==> src/rtl/mux_pkg.sv <==
`default_nettype none
// ============================================================================
// mux_pkg : shared channel-count constants and select decode for the mux path
// Rev 1.0 : initial release
// ============================================================================
package mux_pkg;

  localparam int N_CH  = 8;
  localparam int SEL_W = 3;

  function automatic logic [N_CH-1:0] chan_onehot(input logic [SEL_W-1:0] sel);
    logic [N_CH-1:0] oh;
    oh      = '0;
    oh[sel] = 1'b1;
    return oh;
  endfunction

endpackage : mux_pkg
`default_nettype wire

==> src/rtl/demux_slot.sv <==
`default_nettype none
// ============================================================================
// demux_slot : one-entry output holding register with same-cycle pass-through
// Rev 1.0 : initial release
// ============================================================================
module demux_slot #(
  parameter int WIDTH = 8
) (
  input  logic             clk,
  input  logic             rst,
  input  logic             load,
  input  logic [WIDTH-1:0] in_data,
  input  logic             ready,
  output logic             valid,
  output logic [WIDTH-1:0] data,
  output logic             free
);

  logic             valid_q, valid_d;
  logic [WIDTH-1:0] data_q,  data_d;

  // A load in the same cycle as a drain keeps the slot full with the new word.
  always_comb begin
    valid_d = valid_q;
    data_d  = data_q;
    if (load) begin
      valid_d = 1'b1;
      data_d  = in_data;
    end else if (valid_q && ready) begin
      valid_d = 1'b0;
    end
  end

  always_ff @(posedge clk) begin
    if (rst) begin
      valid_q <= 1'b0;
      data_q  <= '0;
    end else begin
      valid_q <= valid_d;
      data_q  <= data_d;
    end
  end

  assign valid = valid_q;
  assign data  = data_q;
  assign free  = ~valid_q | ready;

endmodule : demux_slot
`default_nettype wire

==> src/rtl/demux_1x8_reg.sv <==
`default_nettype none
// ============================================================================
// demux_1x8_reg : registered 1-to-8 demultiplexer with broadcast and
//                 per-channel one-entry holding registers
// Rev 1.0 : initial release
// ============================================================================
module demux_1x8_reg
  import mux_pkg::*;
#(
  parameter int WIDTH = 8
) (
  input  logic                  clk,
  input  logic                  rst,
  input  logic                  en,
  input  logic                  bcast,
  input  logic [SEL_W-1:0]      select,
  input  logic [WIDTH-1:0]      in_data,
  input  logic                  in_valid,
  output logic                  in_ready,
  output logic [N_CH*WIDTH-1:0] out_data,
  output logic [N_CH-1:0]       out_valid,
  input  logic [N_CH-1:0]       out_ready
);

  logic [N_CH-1:0] w_free;
  logic [N_CH-1:0] w_load;
  logic            w_accept;

  // Broadcast needs every channel able to take the word in the same cycle.
  always_comb begin
    in_ready = 1'b0;
    if (en) begin
      in_ready = bcast ? (&w_free) : w_free[select];
    end
  end

  assign w_accept = in_valid & in_ready;

  always_comb begin
    w_load = '0;
    if (w_accept) begin
      w_load = bcast ? {N_CH{1'b1}} : chan_onehot(select);
    end
  end

  for (genvar k = 0; k < N_CH; k++) begin : g_slot
    demux_slot #(
      .WIDTH (WIDTH)
    ) u_slot (
      .clk     (clk),
      .rst     (rst),
      .load    (w_load[k]),
      .in_data (in_data),
      .ready   (out_ready[k]),
      .valid   (out_valid[k]),
      .data    (out_data[k*WIDTH +: WIDTH]),
      .free    (w_free[k])
    );
  end

endmodule : demux_1x8_reg
`default_nettype wire
==> config.mk <==
export PLATFORM = ihp-sg13g2
export DESIGN_NAME = demux_1x8_reg
export DESIGN_NICKNAME = d
export VERILOG_FILES = /design/src/rtl/mux_pkg.sv /design/src/rtl/demux_slot.sv /design/src/rtl/demux_1x8_reg.sv
export SDC_FILE = /design/constraint.sdc
export NUM_CORES = 1
export LEC_CHECK = 0
export ABC_CLOCK_PERIOD_IN_PS = 1150
export BUFFER_PORTS_ARGS = -buffer_cell sg13g2_buf_1
export CORE_UTILIZATION = 49
export CTS_BUF_LIST = sg13g2_buf_4 sg13g2_buf_8
export DETAILED_ROUTE_END_ITERATION = 6
export PLACE_DENSITY = 0.87
export SYNTH_ARGS = -nofsm -noshare
export SYNTH_HDL_FRONTEND = slang
export SYNTH_SLANG_ARGS = --single-unit
==> constraint.sdc <==
create_clock -name clk -period 1.15 [get_ports clk]
set_input_delay 0.0575 -clock clk [delete_from_list [all_inputs] [get_ports clk]]
set_output_delay 0.0575 -clock clk [all_outputs]
set_load 0.05 [all_outputs]
==> metrics.yaml, run 1 <==
clock-sinks: 72
area_growth_pct: 36.62
vdd_drop_max_v: 0.006779
violations: "max-fanout violations, negative setup slack"
worst_hold_slack_ps: 65.75
taps: 0
clock_skew_ps: 3.643
cp.required_ps: 1360
fmax_mhz: 768.5
clock_latency_ps: 330
place_area_mm2: 0.007878
fp.dieH_um: 148.3
cts_made_buffers: 17
path_common_cell: "buf_8"
setup_viol: 73
grt_pass1_vias: 2959
cts_tree: "built"
route.vias.total: 2771
p_per_area_mw_per_mm2: 701.2
crit_slowest_cell: "dfrbpq_1"
rsz0062_at_grt: "yes"
synth-compound-area-share_pct: 3.143
antenna_found_initial: 0
row_count: 29
start_util_pct: 50.89
nets: 559
design_area_mm2: 0.008597
fanout_violations: 1
synth_comb_area_leader: "simple AND/OR/NAND/NOR gates"
drt-total-wl_um: 13620
cts.htree.levels: 4
layout-drive-gt1-share_pct: 13.31
worstHoldPathType: "primary input to flop"
synth.area.mux_share_pct: 18.45
cp_slowest_stage_delay_ps: 180
avgSynthCellArea_um2: 21.26
min_period_over_period_pct: 113.1
worstSetupEndpointType: "flop"
coreArea_mm2: 0.01237
diodes: 0
routedWlPerCell_um: 25.18
portBuffers: 96
wl_metal3_um: 6088
critical_path_class: "flop to flop"
wl_metal4_um: 165
grt_overflow: 0
ys_warn_count: 1
cts_root_buf: "buf_4"
leakagePower_nw: 291.1
layout_common_cells: "buf_1 (142), nor2b_1 (73), dfrbpq_1 (72), tiehi (72), mux2_1 (64)"
layout_commonest_cell: "buf_1"
synth_xor_xnor_area_share_pct: 0
clockBufferDepth: 2
grtUsageTotal_pct: 8.620
wl_metal2_um: 7368
drc_errors: 0
min_period_ps: 1301
gp_congestion: 0.5247
path_cells: "nor2b_2, nor3_2, nor4_2, nand2_1, buf_1, buf_8, a21oi_2, buf_8, mux2_1"
dieArea_mm2: 0.02200
drv_cap: 0
grt_max_degree: 17
critPathLaunchType: "flop"
path_clk_slew_ps: 30
ant_nets: 0
hpwl_um: 10380
worst-slew-pin-transition_ps: 499.9
outcome: "finished with violations"
die_x_um: 148.3
ys_ff_latch: 72
ios: 97
pre_cts_slack_ps: -96.81
synth_simple_gate_area_share_pct: 18.54
final_core_util_pct: 69.52
netlist_instances: 296
slew_headroom_pct: 80.06
critPathArrivalTime_ps: 1510
drt-initial-drc-count: 147
grt_pass1_wl_um: 20730
vias_per_cell: 5.122
yosysUniqueCellTypes: 25
dr.pass1.iters: 4
ys_seq_area_share_pct: 56.06
synth_area_mm2: 0.006292
maxSlewViolCount: 0
hold_violations: 0
crit_fanout: 8
worst_slack_ps: -151.2
-- report_power, final --
group / total [mW] / internal, mW / switching (mW)
Combinational: 0.716 / 0.295 / 0.420
Clock: 1.76 / 1.07 / 0.692
Sequential: 3.55 / 3.52 / 0.0318
-- flip-flops by register name, indices dropped and copies added, names as in the netlist --
signal and flops:
g_slot.u_slot.data 64, g_slot.u_slot.valid 8
-- per-layer routing --
metal	global-route usage [%]	up-vias	part of all wire, %
Metal2	21.96	1265	54
Metal5	0	-	0
Metal1	-	1474	-
Metal4	0	0	1.2
Metal3	13.49	32	45
-- worst max-delay path, delay by kind of cell, from the launching register on --
family	cells	cell delay, ps
simple gates	4	430
mux	1	160
flops	1	180
buf+inv	3	310
compound gates	1	100
-- through the flow --
step                setup TNS (ps)  power, mW  std cells
floorplan                   -40.27      4.042        367
global placement             -3832      4.232        500
detailed placement           -5129      4.246        500
CTS                          -7086      6.028        540
global route                -15330      6.214        541
finish                       -9267      6.028        541
-- cells in the mapped netlist --
cell,instances,area (um2)
nor2b_1,74,671.3
dfrbpq_1,72,3527
mux2_1,64,1161
buf_1,17,123.4
nand2b_1,10,90.72
a21oi_1,9,81.65
nor3_1,9,81.65
a21oi_2,8,116.1
nor2b_2,6,76.20
nor4_1,4,43.55
nand3b_1,3,38.10
nor4_2,3,65.32
buf_4,2,29.03
inv_1,2,10.89
nor2_1,2,14.52
nor2_2,2,21.77
buf_16,1,45.36
buf_8,1,23.59
nand2_1,1,7.258
nand2_2,1,10.89
nand2b_2,1,14.52
nand3_1,1,9.072
nand4_1,1,10.89
or2_2,1,10.89
tiehi,1,7.258
-- layout make-up --
type,instances,area (um2)
clock buffers,17,391.9
clock inverters,8,43.55
fillers,575,3769
inverters,2,10.89
multi-input cells,200,2591
flip-flops and latches,72,3527
tie cells,72,522.5
repair buffers,170,1510
-- path summary, 6_finish.rpt --
path	startpoint	end	slack, ps	depth (start not counted)
worst max-delay path	g_slot[2].u_slot.valid$_SDFFE_PP0P_	g_slot[4].u_slot.data[2]$_SDFFE_PP0P_	-150	9
worst min-delay path	out_ready[7]	g_slot[7].u_slot.valid$_SDFFE_PP0P_	70	4
worst max register to register	g_slot[2].u_slot.valid$_SDFFE_PP0P_	g_slot[4].u_slot.data[2]$_SDFFE_PP0P_	-150	9
worst min register to register	g_slot[0].u_slot.valid$_SDFFE_PP0P_	g_slot[0].u_slot.valid$_SDFFE_PP0P_	380	3
-- logic make-up after synthesis --
family,count (synthesis)
multiplexers,64
AO/OA/AOI/OAI,17
flip-flops,72
buffers and inverters,23
other,1
AND/OR/NAND/NOR,119
-- repair_timing --
action / CTS / global route
gates resized for setup: 7 / 16
hold buffers: 7 / 0
pin swaps: 5 / 9
setup endpoints to repair: 72 / 73
endpoints found under the hold margin: 7 / 0
setup buffers: 8 / 3
(Power assumes the default switching activity.)
==> run 2, diff against run 1 <==
--- a/config.mk
+++ b/config.mk
@@ -11,6 +11,7 @@
 export CTS_BUF_LIST = sg13g2_buf_4 sg13g2_buf_8
 export DETAILED_ROUTE_END_ITERATION = 6
 export PLACE_DENSITY = 0.87
+export SKIP_LAST_GASP = 1
 export SYNTH_ARGS = -nofsm -noshare
 export SYNTH_HDL_FRONTEND = slang
 export SYNTH_SLANG_ARGS = --single-unit
==> run 2 against run 1 <==
  * Worst hold slack hardly changed
  * Highest routed layer unchanged
  * The flow still finishes with violations (max-fanout violations, negative setup slack)
  * Clock skew hardly changed
  * Combinational power hardly changed
==> metrics.yaml, run 2 (synthesis gave the netlist of run 1 again) <==
p_int_mw: 4.882
slew_headroom_pct: 80.28
grt_pass1_vias: 2959
cts_tree: "built"
grt_overflow: 0
gp_congestion: 0.5247
pwr-share-comb_pct: 11.8
dr.pass1.iters: 4
clock_skew_ps: 3.409
dieArea_mm2: 0.02200
antenna_found_initial: 0
coreArea_mm2: 0.01237
largest_reg_flops: 64
grtUsageTotal_pct: 8.620
path_clk_slew_ps: 30
row_count: 29
min_period_over_period_pct: 112.9
layout_commonest_cell: "buf_1"
cp.required_ps: 1360
worst-slew-pin-transition_ps: 494.4
area_growth_pct: 36.36
crit_fanout: 8
fill_cells: 578
violations: "max-fanout violations, negative setup slack"
outcome: "finished with violations"
die_x_um: 148.3
drc_errors: 0
ant_nets: 0
clockBufferDepth: 2
layout_common_cells: "buf_1 (142), nor2b_1 (73), dfrbpq_1 (72), tiehi (72), mux2_1 (64)"
cts_root_buf: "buf_4"
hold_start: "out_ready[7]"
min_to: "g_slot[7].u_slot.valid$_SDFFE_PP0P_"
r2r_setup_slack_ps: -150
r2r_start: "g_slot[2].u_slot.valid$_SDFFE_PP0P_"
leakagePower_nw: 291.5
cts.htree.levels: 4
fin_total_pwr_mw: 6.026
final_core_util_pct: 69.39
diodes: 0
drt-total-wl_um: 13580
min_period_ps: 1298
drt-initial-drc-count: 142
clockPowerShare_pct: 29.2
taps: 0
pre_cts_slack_ps: -96.81
maxSlewViolCount: 0
multiInputGateArea_mm2: 0.002575
fmax_mhz: 770.5
hold_violations: 0
start_util_pct: 50.89
p_sw_share_pct: 18.98
clock-sinks: 72
rsz0062_at_grt: "yes"
critPathArrivalTime_ps: 1510
route.vias.total: 2770
final-seq-area_mm2: 0.003527
cts_made_buffers: 17
seqPwrFrac_pct: 58.9
routedWlPerCell_um: 25.10
grt_pass1_wl_um: 20730
worstHoldPathType: "primary input to flop"
layout-drive-gt1-share_pct: 12.75
r2r_cells: 9
holdPathStages: 4
critPathLaunchType: "flop"
nets: 559
p_switching_mw: 1.144
fp.dieH_um: 148.3
drv_cap: 0
vdd_drop_max_v: 0.006779
setup_viol: 73
grt_max_degree: 17
critical_path_class: "flop to flop"
clock_latency_ps: 330
portBuffers: 96
p_per_area_mw_per_mm2: 702.3
worst_hold_slack_ps: 65.55
ios: 97
worst_slack_ps: -147.9
hpwl_um: 10380
worstSetupEndpointType: "flop"
vias_per_cell: 5.120
fanout_violations: 1
rr_endpoint: "g_slot[4].u_slot.data[2]$_SDFFE_PP0P_"
[run 2: layer usage]
| layer | track usage, % | up-vias | routed length (um) |
|---|---|---|---|
| Metal5 | 0 | - | 0 |
| Metal4 | 0 | 0 | 217 |
| Metal3 | 13.49 | 38 | 6076 |
| Metal2 | 21.96 | 1258 | 7283 |
| Metal1 | - | 1474 | - |
[run 2: worst max-delay path, cell delays in order (launching register included)]
cell	delay, ps
dfrbpq_1	180
nor2b_2	140
nor3_2	60
nor4_2	150
nand2_1	80
buf_1	100
buf_8	100
a21oi_2	100
buf_8	110
mux2_1	160
[run 2: worst max-delay path by stage]
stage               slack (ps)                           startpoint  cells past startpoint                                    end
detailed placement        -100  g_slot[4].u_slot.valid$_SDFFE_PP0P_                      8  g_slot[6].u_slot.data[0]$_SDFFE_PP0P_
floorplan                 -0.6  g_slot[4].u_slot.valid$_SDFFE_PP0P_                      7  g_slot[0].u_slot.data[0]$_SDFFE_PP0P_
global route              -240  g_slot[2].u_slot.valid$_SDFFE_PP0P_                      8                               in_ready
global placement           -80  g_slot[4].u_slot.valid$_SDFFE_PP0P_                      8  g_slot[6].u_slot.data[1]$_SDFFE_PP0P_
finish                    -150  g_slot[2].u_slot.valid$_SDFFE_PP0P_                      9  g_slot[4].u_slot.data[2]$_SDFFE_PP0P_
CTS                       -130  g_slot[2].u_slot.valid$_SDFFE_PP0P_                      8                               in_ready
[run 2: repair_timing]
| action | 4_1_cts | 5_1_grt |
|---|---|---|
| pin swaps | 5 | 9 |
| setup buffers | 8 | 3 |
| endpoints found under the setup margin | 72 | 73 |
| endpoints found under the hold margin | 7 | 0 |
| gates resized for setup | 7 | 13 |
| hold buffers | 7 | 0 |
[run 2: layout make-up]
| class | instances | area share [%] |
|---|---|---|
| Tie cell | 72 | 6.090 |
| Inverter | 2 | 0.1269 |
| Clock buffer | 17 | 4.568 |
| Sequential cell | 72 | 41.11 |
| Timing Repair Buffer | 170 | 17.59 |
| Clock inverter | 8 | 0.5075 |
| Multi-Input combinational cell | 200 | 30.01 |
[run 2: per-stage QoR]
stage / instances / TNS, ps / cell area, um2
floorplan: 367 / -40.27 / 6808
global placement: 500 / -3832 / 7878
detailed placement: 500 / -5129 / 7878
CTS: 540 / -7086 / 8526
global route: 541 / -15370 / 8580
finish: 541 / -9148 / 8580
[run 2: power groups by stage]
| stage | sequential, mW | combinational, mW | clock [mW] |
|---|---|---|---|
| after floorplan | 3.72 | 0.321 | 0 |
| after global placement | 3.58 | 0.650 | 0 |
| after detailed placement | 3.59 | 0.660 | 0 |
| after CTS | 3.55 | 0.697 | 1.78 |
| after global routing | 3.56 | 0.760 | 1.90 |
| final | 3.55 | 0.713 | 1.76 |
